### src/rtl/pr_wb_bridge_n.sv
// Processor device-bus to Wishbone classic bridge for NSLV slaves, with a
// wait-state timeout that returns an error and a registered, maskable IRQ vector.
module pr_wb_bridge_n #(
   parameter int          NSLV     = 4,
   parameter int          AW       = 5,
   parameter int          DW       = 8,
   parameter logic [15:0] DEV_BASE = 16'h7F00,
   parameter int          TIMEOUT  = 15
) (
   input  logic                 PClk,
   input  logic                 Reset,
   input  logic [31:2]          PrA,
   input  logic [31:0]          PrWData,
   input  logic                 PrReq,
   input  logic                 PrRW,
   output logic [31:0]          PrRData,
   output logic                 PrReady,
   output logic                 PrErr,
   output logic [AW-1:0]        wb_adr,
   output logic [DW-1:0]        wb_dat_o,
   output logic                 wb_we,
   output logic [NSLV-1:0]      wb_stb,
   input  logic [NSLV-1:0]      wb_ack,
   input  logic [NSLV*DW-1:0]   wb_dat_i,
   input  logic [NSLV-1:0]      slv_irq,
   input  logic [NSLV-1:0]      irq_mask,
   output logic [NSLV-1:0]      HWInt,
   output logic [1:0]           dbg_state
);

   localparam int IW = (NSLV > 1) ? $clog2(NSLV) : 1;
   localparam logic [IW:0] NSLV_W = (IW+1)'(NSLV);
   localparam logic [7:0]  CNT_LAST = 8'(TIMEOUT - 1);

   localparam logic [1:0] S_IDLE   = 2'd0;
   localparam logic [1:0] S_STROBE = 2'd1;
   localparam logic [1:0] S_DONE   = 2'd2;
   localparam logic [1:0] S_ERR    = 2'd3;

   // Handshake: PrReq is held by the CPU until it sees PrReady; PrReady is a
   // single-cycle pulse and PrErr is meaningful only while PrReady is high.

   logic [1:0]      state_q, state_d;
   logic [IW-1:0]   idx_q, idx_d;
   logic [7:0]      cnt_q, cnt_d;
   logic [AW-1:0]   adr_q, adr_d;
   logic [DW-1:0]   dat_q, dat_d;
   logic            we_q, we_d;
   logic [NSLV-1:0] stb_q, stb_d;
   logic            ready_q, ready_d;
   logic            err_q, err_d;
   logic [31:0]     rdata_q, rdata_d;
   logic [NSLV-1:0] hwint_q, hwint_d;

   logic [IW-1:0]   req_idx;
   logic            req_hit;
   logic            ack_sel;
   logic [DW-1:0]   rd_slice;
   logic            unused_bits;

   assign req_idx  = PrA[AW+2+IW-1:AW+2];
   assign req_hit  = (PrA[31:16] == DEV_BASE) && ({1'b0, req_idx} < NSLV_W);
   assign ack_sel  = wb_ack[idx_q];
   assign rd_slice = wb_dat_i[32'(idx_q)*DW +: DW];
   assign unused_bits = ^{PrA, PrWData};

   always_comb begin
      state_d = state_q;
      idx_d   = idx_q;
      cnt_d   = cnt_q;
      adr_d   = adr_q;
      dat_d   = dat_q;
      we_d    = we_q;
      stb_d   = '0;
      ready_d = 1'b0;
      err_d   = 1'b0;
      rdata_d = rdata_q;
      hwint_d = slv_irq & irq_mask;
      case (state_q)
         S_IDLE: begin
            if (PrReq) begin
               if (req_hit) begin
                  state_d = S_STROBE;
                  idx_d   = req_idx;
                  adr_d   = PrA[AW+1:2];
                  dat_d   = PrWData[DW-1:0];
                  we_d    = PrRW;
                  cnt_d   = 8'd0;
                  stb_d   = NSLV'(1) << req_idx;
               end else begin
                  state_d = S_ERR;
                  ready_d = 1'b1;
                  err_d   = 1'b1;
                  rdata_d = 32'd0;
               end
            end
         end
         S_STROBE: begin
            // An ack arriving on the expiry edge still completes normally.
            if (ack_sel) begin
               state_d = S_DONE;
               ready_d = 1'b1;
               rdata_d = we_q ? 32'd0 : 32'(rd_slice);
            end else if (cnt_q == CNT_LAST) begin
               state_d = S_ERR;
               ready_d = 1'b1;
               err_d   = 1'b1;
               rdata_d = 32'd0;
            end else begin
               cnt_d = cnt_q + 8'd1;
               stb_d = stb_q;
            end
         end
         default: begin
            state_d = S_IDLE;
         end
      endcase
   end

   always_ff @(posedge PClk or negedge Reset) begin
      if (!Reset) begin
         state_q <= S_IDLE;
         idx_q   <= '0;
         cnt_q   <= 8'd0;
         adr_q   <= '0;
         dat_q   <= '0;
         we_q    <= 1'b0;
         stb_q   <= '0;
         ready_q <= 1'b0;
         err_q   <= 1'b0;
         rdata_q <= 32'd0;
         hwint_q <= '0;
      end else begin
         state_q <= state_d;
         idx_q   <= idx_d;
         cnt_q   <= cnt_d;
         adr_q   <= adr_d;
         dat_q   <= dat_d;
         we_q    <= we_d;
         stb_q   <= stb_d;
         ready_q <= ready_d;
         err_q   <= err_d;
         rdata_q <= rdata_d;
         hwint_q <= hwint_d;
      end
   end

   assign PrRData   = rdata_q;
   assign PrReady   = ready_q;
   assign PrErr     = err_q;
   assign wb_adr    = adr_q;
   assign wb_dat_o  = dat_q;
   assign wb_we     = we_q;
   assign wb_stb    = stb_q;
   assign HWInt     = hwint_q;
   assign dbg_state = state_q;

endmodule

### config.mk
export PLATFORM = asap7
export DESIGN_NAME = pr_wb_bridge_n
export DESIGN_NICKNAME = d
export VERILOG_FILES = /design/src/rtl/pr_wb_bridge_n.sv
export SDC_FILE = /design/constraint.sdc
export NUM_CORES = 1
export LEC_CHECK = 0
export ABC_AREA = 0
export BUFFER_PORTS_ARGS = -buffer_cell BUFx2_ASAP7_75t_R
export CAP_MARGIN = 20
export CORE_MARGIN = 1
export CORE_UTILIZATION = 45
export CORNER = TC
export DETAILED_ROUTE_END_ITERATION = 8
export GPL_TIMING_DRIVEN = 1
export PLACE_DENSITY = 0.81
export SLEW_MARGIN = 0
export SYNTH_ARGS = -nofsm -noshare
export SYNTH_HDL_FRONTEND = slang
export SYNTH_SLANG_ARGS = --single-unit
### constraint.sdc
# times in ps, capacitances in fF
create_clock -name PClk -period 290 [get_ports PClk]
set_input_delay 29 -clock PClk [delete_from_list [all_inputs] [get_ports PClk]]
set_output_delay 29 -clock PClk [all_outputs]
set_load 1 [all_outputs]
==> results of run 1 <==
==> routing by layer <==
layer / global-route usage, % / wire length, microns
M2: 17.4 / 274
M3: 15.5 / 379
M4: 3.66 / 106
M5: 5.73 / 88
M6: 0 / 0
M7: 0 / 0
==> report_power, final <==
| part | leakage (nW) | internal [W] | switching [W] |
|---|---|---|---|
| Clock | 0.750 | 0.0000342 | 0.0000579 |
| Combinational | 31.2 | 0.0000729 | 0.0000726 |
| Sequential | 7.49 | 0.000154 | 0.0000105 |
==> cell usage in the layout (no fill, tap or decap), types with 10 or more instances in the layout <==
cell         Yosys  final
BUFx2           31    151
INVx1           68     68
DFFASRHQNx1     44     44
TIEHIx1          1     44
AO21x1          28     28
TIELOx1          1     24
NOR2x1          17     17
AND2x2          15     15
NAND2x1         14     14
OA211x2         13     13
AO32x1          12     12
OR2x2           10     10
==> path summary, 6_finish.rpt <==
check	startpoint	endpoint	slack, ps	depth (start not counted)
worst max-delay path	idx_q[0]$_DFFE_PN0P_	cnt_q[3]$_DFFE_PN0P_	8	5
worst min-delay path	PrWData[6]	wb_dat_o[6]$_DFFE_PN0P_	2	3
worst max register to register	idx_q[0]$_DFFE_PN0P_	cnt_q[3]$_DFFE_PN0P_	8	5
worst min register to register	PrRData[2]$_DFFE_PN0P_	PrRData[2]$_DFFE_PN0P_	65	2
max in group asynchronous	Reset	cnt_q[3]$_DFFE_PN0P_	227	2
min in group asynchronous	Reset	PrRData[1]$_DFFE_PN0P_	14	2
==> through the flow <==
stage / utilization (%) / setup WS [ps] / hold WS (ps)
2_1_floorplan: - / 8.94 / 7.84
4_1_cts: 64.9 / 10.2 / 0.254
6_report: 65.5 / 7.79 / 2.12
3_5_place_dp: 61.2 / 6.40 / 51.5
3_3_place_gp: 61.2 / 17.9 / 51.5
5_1_grt: 65.5 / 0.597 / 0.00481
==> registers in the layout, summed over array words and instances (netlist names) <==
name,count
dbg_state,2
cnt_q,8
wb_we,1
wb_dat_o,8
wb_stb,4
wb_adr,5
PrErr,1
PrReady,1
idx_q,2
HWInt,4
PrRData,8
==> cell type report <==
type | count | area [sq um] | share of cell area, %
clock buffer | 7 | 0.612 | 1.21
clock inverter | 1 | 0.0875 | 0.174
inverter | 68 | 2.97 | 5.90
multi-input combinational | 139 | 13.7 | 27.2
sequential | 44 | 16.7 | 33.1
tap | 64 | 1.87 | 3.70
tie | 68 | 2.97 | 5.90
timing repair buffer | 155 | 11.5 | 22.8
==> worst max-delay path: cells and delay by family, from the launching register on <==
family          cells  cell delay, ps
compound gates      3             122
buf+inv             1              26
flops               1              86
simple gates        1              28
==> timing repair <==
action,4_1_cts,5_1_grt
setup endpoints to repair,2,0
setup buffers,2,0
hold buffers,27,6
endpoints found under the hold margin,23,7
==> logic make-up (layout without fill, tap and decap cells) <==
kind of cell           after synthesis  after routing  share of synthesized area [%]
buffers and inverters              101            231                           15.2
AND/OR/NAND/NOR                     72             72                           18.4
AO/OA/AOI/OAI                       66             66                           19.3
flip-flops                          44             44                           46.4
other                                2             68                          0.243
XOR/XNOR                             1              1                          0.446
==> flow_summary.toml, run 1 <==
[timing]
period_minus_slack_ps = 282
maxSlewViolCount = 0
max_freq_mhz = 3540
finClkSkew_ps = 4.91
tns_ps = 0
rsz0062_at_grt = "no"
hold_violations = 0
slew_headroom_pct = 37.4
setup_viol = 0
post-route-period-util_pct = 97.3
tightestPinTransition_ps = 200

[floorplanning]
initial_core_util_pct = 46.7
die_h_microns = 10.9
rows = 32
coreArea_sq_um = 77.0
die_area_sq_um = 120
pin_count = 168
die_w_microns = 10.9

[placement]
portBuffers = 112
dp.final_hpwl_microns = 641
post_dp_cell_area_sq_um = 47.1
placed_cells = 503
globalplace.congestion = 0.545

[clock_network]
cts_tree = "done"
root_buffer = "BUFx2"
clock-sinks = 44
clkTransAtPathRegs_ps = 41
cts_max_level = 2
post_cts_resized = 0
insertion_delay_ps = 55
clockBufferDepth = 2
cts_buffers = 5

[power]
vdd_drop_max_v = 0.00314
power_density_mw_per_mm2 = 7970
p_leak_nw = 39.4
total_power_w = 0.000402

[synthesis]
ys_top_cells_by_area = "DFFASRHQNx1 (46%), INVx1 (8.3%), AO21x1 (6.8%), BUFx2 (6.3%), OA211x2 (4.2%)"
yosysWarnings = 1
synth-seq-cells = 44
yosys.area.top_type_share_pct = 46.4
ys_types = 30
synth_commonest_cells = "INVx1 (68), DFFASRHQNx1 (44), BUFx2 (31)"
syn_area_per_cell_sq_um = 0.126
yosys_most_used_dff = "DFFASRHQNx1"
synthArstFlopShare_pct = 100
syn_area_sq_um = 36.0
syn_inst = 286
synth_top_cell_by_area = "DFFASRHQNx1"
synth-seq-area-share_pct = 46.4
yosysMostFrequentCell = "INVx1"

[critical_path]
startpoint_type = "flip-flop"
path_class = "reg2reg"
worst-path-max-fanout = 15
crit_arrival_ps = 321
end_kind = "flip-flop"
cp_data_required_time_ps = 328
crit_slowest_cell = "DFFASRHQNx1"
cpPeakStageDelay_ps = 86
worstPathCellList = "INVx1 > AOI211x1 > OA211x2 > NOR2x1 > AO221x1"

[worst_hold_path]
hp-class = "in2reg"

[job]
maxCapViolCount = 0

[global_routing]
grt_usage_pct = 8.52
grt-ovfl-total = 0
grt_pass1_wl_microns = 1340
grt_max_degree = 45
grt_pass1_vias = 3050

[detailed_routing]
wirelength_microns = 848
vias_per_cell = 5.73
ant_nets = 0
drt-initial-drc-count = 59
wire_per_inst_microns = 1.55
drc = 0
vias = 3128
first_pass_iters = 4

[layout]
stdcell_count = 546
area_delta_synth_final_pct = 40.2
antennaDiodeCount = 0
finalNetCount = 591
drive_above_1_share_pct = 43.6
fin_area_sq_um = 50.4
fillers = 399

[status]
status = "complete, no violations"
Note: power is estimated with default switching activity, not from simulation.
==> run 2: changes to the inputs <==
- PLACE_DENSITY: 0.81 -> not set
- PLACE_DENSITY_LB_ADDON: not set -> 0.3
==> run 2 against run 1 <==
The flow now finishes with violations (negative hold slack). Fmax up 1.7%. Critical endpoint unchanged. Setup slack better by 4.7 ps. Non-clock buffer count rose by 5. Clock skew increased by 1.2 ps. Sequential share of layout area decreased by 0.25 points. Count of clock-buffer cells in the layout stayed put. Sequential power about the same. Highest routed layer unchanged. Largest cell class unchanged. Final cell count rose by 0.92%. Hold slack got worse by 2.8 ps.
==> flow_summary.toml, run 2 (synthesis gave the netlist of run 1 again) <==
[critical_path]
startpoint_type = "flip-flop"
r2r_cells = 5
crit_arrival_ps = 319
worst-path-max-fanout = 15
end_kind = "flip-flop"
path_class = "reg2reg"
cp_data_required_time_ps = 332
reg2reg_slack_ps = 12
r2r-end = "cnt_q[3]$_DFFE_PN0P_"
r2r_start = "cnt_q[2]$_DFFE_PN0P_"

[power]
p_sw_w = 0.000140
total_power_w = 0.000402
seq_power_share_pct = 40.9
vdd_drop_max_v = 0.00276
switching_share_pct = 34.8
clock_power_share_pct = 22.7
internal_power_w = 0.000262
p_leak_nw = 39.9
p_comb_share_pct = 36.4
power_density_mw_per_mm2 = 7910

[floorplanning]
coreArea_sq_um = 77.0
die_h_microns = 10.9
die_area_sq_um = 120
die_w_microns = 10.9
rows = 32
pin_count = 168
initial_core_util_pct = 46.7

[detailed_routing]
wirelength_microns = 795
drt-initial-drc-count = 77
first_pass_iters = 2
vias = 3126
vias_per_cell = 5.67
ant_nets = 0
drc = 0
wire_per_inst_microns = 1.44

[clock_network]
cts_tree = "done"
cts_buffers = 5
root_buffer = "BUFx2"
insertion_delay_ps = 56
clockBufferDepth = 2
post_cts_resized = 0
cts_max_level = 2
clock-sinks = 44
clkTransAtPathRegs_ps = 40
post-cts-setup-buffers = 0

[layout]
drive_above_1_share_pct = 44.1
final_common_cell = "BUFx2"
layout_common_cells = "BUFx2 (155), INVx1 (68), DFFASRHQNx1 (44), TIEHIx1 (44), AO21x1 (28)"
finalNetCount = 596
stdcell_count = 551
area_delta_synth_final_pct = 41.3
antennaDiodeCount = 0

[timing]
post-route-period-util_pct = 95.7
setup_viol = 0
setup_ws_ps = 12.5
hold_violations = 2
period_minus_slack_ps = 278
finClkSkew_ps = 6.14
tns_ps = 0
maxSlewViolCount = 0
tightestPinTransition_ps = 198
rsz0062_at_grt = "no"
slew_headroom_pct = 38.1
hold_ws_ps = -0.639
max_freq_mhz = 3600

[global_routing]
grt_max_degree = 45
grt-ovfl-total = 0
grt_pass1_vias = 2971
grt_usage_pct = 7.97
grt_pass1_wl_microns = 1270

[worst_hold_path]
hp-class = "in2async"

[placement]
placed_cells = 506
pre_cts_ws_ps = 12.8
portBuffers = 112
dp.final_hpwl_microns = 614
globalplace.congestion = 0.521

[job]
maxCapViolCount = 0

[status]
violations = "negative hold slack"
status = "finished with violations"
run 2: cell count changes in the layout (fill, tap and decap cells not counted):
cell / before / now
BUFx3: 9 / 10
BUFx2: 151 / 155
run 2: critical path, stage by stage (launching register included):
cell         delay, ps
DFFASRHQNx1         68
OR2x2               27
OR5x1               49
OA211x2             60
NOR2x1              27
AO221x1             32
run 2: metrics by stage:
stage                     util, %  area, sq um
after floorplan                 -         38.8
after global placement       61.6         47.4
after detailed placement     61.6         47.4
after CTS                    64.8         49.8
after global routing         66.0         50.8
final                        66.0         50.8
run 2: worst max path at each step:
stage,start,to,slack [ps],depth (start not counted)
6_report,cnt_q[2]$_DFFE_PN0P_,cnt_q[3]$_DFFE_PN0P_,12,5
5_1_grt,cnt_q[2]$_DFFE_PN0P_,cnt_q[3]$_DFFE_PN0P_,3,5
4_1_cts,cnt_q[2]$_DFFE_PN0P_,cnt_q[3]$_DFFE_PN0P_,12,5
3_5_place_dp,cnt_q[2]$_DFFE_PN0P_,cnt_q[3]$_DFFE_PN0P_,13,5
3_3_place_gp,cnt_q[2]$_DFFE_PN0P_,cnt_q[3]$_DFFE_PN0P_,18,5
2_1_floorplan,cnt_q[1]$_DFFE_PN0P_,cnt_q[4]$_DFFE_PN0P_,9,6
run 2: final cells by class:
cell class                      count  area, sq um
Fill cell                         429         26.2
Sequential cell                    44         16.7
Multi-Input combinational cell    139         13.7
Timing Repair Buffer              160         11.9
Inverter                           68         2.97
Tie cell                           68         2.97
Tap cell                           64         1.87
Clock buffer                        7        0.612
Clock inverter                      1       0.0875
run 2: timing repair:
item,in CTS,in global routing
hold endpoints to repair,23,13
hold buffers,24,13
setup endpoints to repair,0,0
run 2: power groups by stage:
stage	clock (W)	sequential, W	combinational [W]
2_1_floorplan	0	0.000172	0.0000917
3_3_place_gp	0	0.000169	0.000136
3_5_place_dp	0	0.000170	0.000137
4_1_cts	0.0000919	0.000165	0.000143
5_1_grt	0.0000975	0.000166	0.000154
6_report	0.0000912	0.000164	0.000146
run 2: layer usage:
metal	wire length [microns]	part of all wire, %	up-vias	global-route usage, %
M1	-	-	1220	-
M2	271	34	1587	16.4
M3	348	44	257	14.6
M4	124	16	62	5.08
M5	50	6.3	0	3.35
M6	0	0	0	0
M7	0	0	-	0
==> run 3: changes to the inputs <==
- CTS_BUF_LIST: not set -> BUFx4_ASAP7_75t_R BUFx8_ASAP7_75t_R BUFx16f_ASAP7_75t_R
==> run 3 against run 2 <==
Via count fell by 2.6%. Clock power grew 18%. Sequential share of layout area rose by 0.56 points. Clock skew shrank 1.9 ps. Global-route usage did not move. Fmax is 0.42% higher. First-iteration DRC count shrank 1.3%. Wire length down 2.0%. Cell area fell by 1.7%. Non-clock buffer count shrank 14. Critical path type unchanged. Count of clock-buffer cells in the layout did not move. The flow still finishes with violations (negative hold slack).
==> flow_summary.toml, run 3 (synthesis gave the netlist of run 1 again) <==
[timing]
period_minus_slack_ps = 276
max_freq_mhz = 3620
setup_viol = 0
maxSlewViolCount = 0
tightestPinTransition_ps = 203
hold_ws_ps = -2.75
post-route-period-util_pct = 95.3
rsz0062_at_grt = "no"
tns_ps = 0
finClkSkew_ps = 4.24
hold_violations = 2
slew_headroom_pct = 36.7

[placement]
portBuffers = 112
globalplace.congestion = 0.521
dp.final_hpwl_microns = 614
post_dp_cell_area_sq_um = 47.4

[status]
status = "finished with violations"
violations = "negative hold slack"

[critical_path]
r2r-end = "cnt_q[3]$_DFFE_PN0P_"
cp_data_required_time_ps = 332
path_class = "reg2reg"
reg2reg_slack_ps = 14
worstPathCellList = "OR2x2 > OR5x1 > OA211x2 > NOR2x1 > AO221x1"
startpoint_type = "flip-flop"
crit_arrival_ps = 318
end_kind = "flip-flop"
worst-path-max-fanout = 15
r2r_cells = 5
crit_slowest_cell = "DFFASRHQNx1"
cpPeakStageDelay_ps = 64
r2r_start = "cnt_q[2]$_DFFE_PN0P_"

[detailed_routing]
first_pass_iters = 4
vias_per_cell = 5.67
wirelength_microns = 779
drt-initial-drc-count = 76
vias = 3045
wire_per_inst_microns = 1.45
ant_nets = 0
drc = 0

[layout]
final_common_cell = "BUFx2"
fillers = 438
fin_area_sq_um = 50.0
finalNetCount = 582
multi_input_area_sq_um = 13.7
area_delta_synth_final_pct = 38.9
seq_area_sq_um = 16.7
layout_common_cells = "BUFx2 (135), INVx1 (68), DFFASRHQNx1 (44), TIEHIx1 (44), AO21x1 (28)"
drive_above_1_share_pct = 42.5
antennaDiodeCount = 0

[global_routing]
grt_usage_pct = 7.97
grt_pass1_wl_microns = 1270
grt-ovfl-total = 0
gr-usage-m3_pct = 14.6
grt-busiest-layer = "M2"
grt_max_degree = 45
grt_use_m4_pct = 4.92
grt_util_m2_pct = 16.4
grt_pass1_vias = 2991

[floorplanning]
die_area_sq_um = 120
die_w_microns = 10.9
die_h_microns = 10.9
rows = 32
coreArea_sq_um = 77.0
pin_count = 168
initial_core_util_pct = 46.7

[clock_network]
cts_buffers = 5
post_cts_resized = 0
clock-sinks = 44
cts_tree = "done"
cts_max_level = 2
insertion_delay_ps = 57
clkTransAtPathRegs_ps = 26
clockBufferDepth = 2
post-cts-setup-buffers = 0
root_buffer = "BUFx4"
ctsHoldBuffers = 23

[power]
power_density_mw_per_mm2 = 8320
vdd_drop_max_v = 0.00294
total_power_w = 0.000416
p_leak_nw = 39.3

[job]
maxCapViolCount = 0

[worst_hold_path]
hp-class = "in2async"
run 3: worst max-delay path: cells and delay by family (launching register included):
kind,cells,cell delay (ps)
AND/OR/NAND/NOR,3,104
AO/OA/AOI/OAI,2,92
flip-flops,1,64
run 3: worst max path at each step:
stage | end | slack, ps | depth (start not counted) | from
4_1_cts | cnt_q[3]$_DFFE_PN0P_ | 14 | 5 | cnt_q[2]$_DFFE_PN0P_
6_report | cnt_q[3]$_DFFE_PN0P_ | 14 | 5 | cnt_q[2]$_DFFE_PN0P_
3_3_place_gp | cnt_q[3]$_DFFE_PN0P_ | 18 | 5 | cnt_q[2]$_DFFE_PN0P_
3_5_place_dp | cnt_q[3]$_DFFE_PN0P_ | 13 | 5 | cnt_q[2]$_DFFE_PN0P_
2_1_floorplan | cnt_q[4]$_DFFE_PN0P_ | 9 | 6 | cnt_q[1]$_DFFE_PN0P_
5_1_grt | cnt_q[3]$_DFFE_PN0P_ | 5 | 5 | cnt_q[2]$_DFFE_PN0P_
run 3: metal layers:
layer	up-vias	wire length, microns
M1	1192	-
M2	1558	270
M3	229	338
M4	66	117
M5	0	53
M6	0	0
M7	-	0
run 3: through the flow:
stage / std cells / worst slack, ps / util, %
3_5_place_dp: 506 / 12.8 / 61.6
4_1_cts: 537 / 13.5 / 64.9
6_report: 537 / 13.7 / 64.9
2_1_floorplan: 352 / 8.94 / -
5_1_grt: 537 / 5.37 / 64.9
3_3_place_gp: 506 / 17.6 / 61.6
run 3: layout make-up:
class	instances	area share, %
Clock buffer	7	1.58
Clock inverter	1	0.175
Inverter	68	5.95
Multi-Input combinational cell	139	27.5
Sequential cell	44	33.4
Tap cell	64	3.74
Tie cell	68	5.95
Timing Repair Buffer	146	21.7
run 3: report_power, final:
part / switching [W] / total [W] / internal [W]
sequential: 0.0000103 / 0.000165 / 0.000155
combinational: 0.0000717 / 0.000143 / 0.0000712
clock: 0.0000572 / 0.000108 / 0.0000505
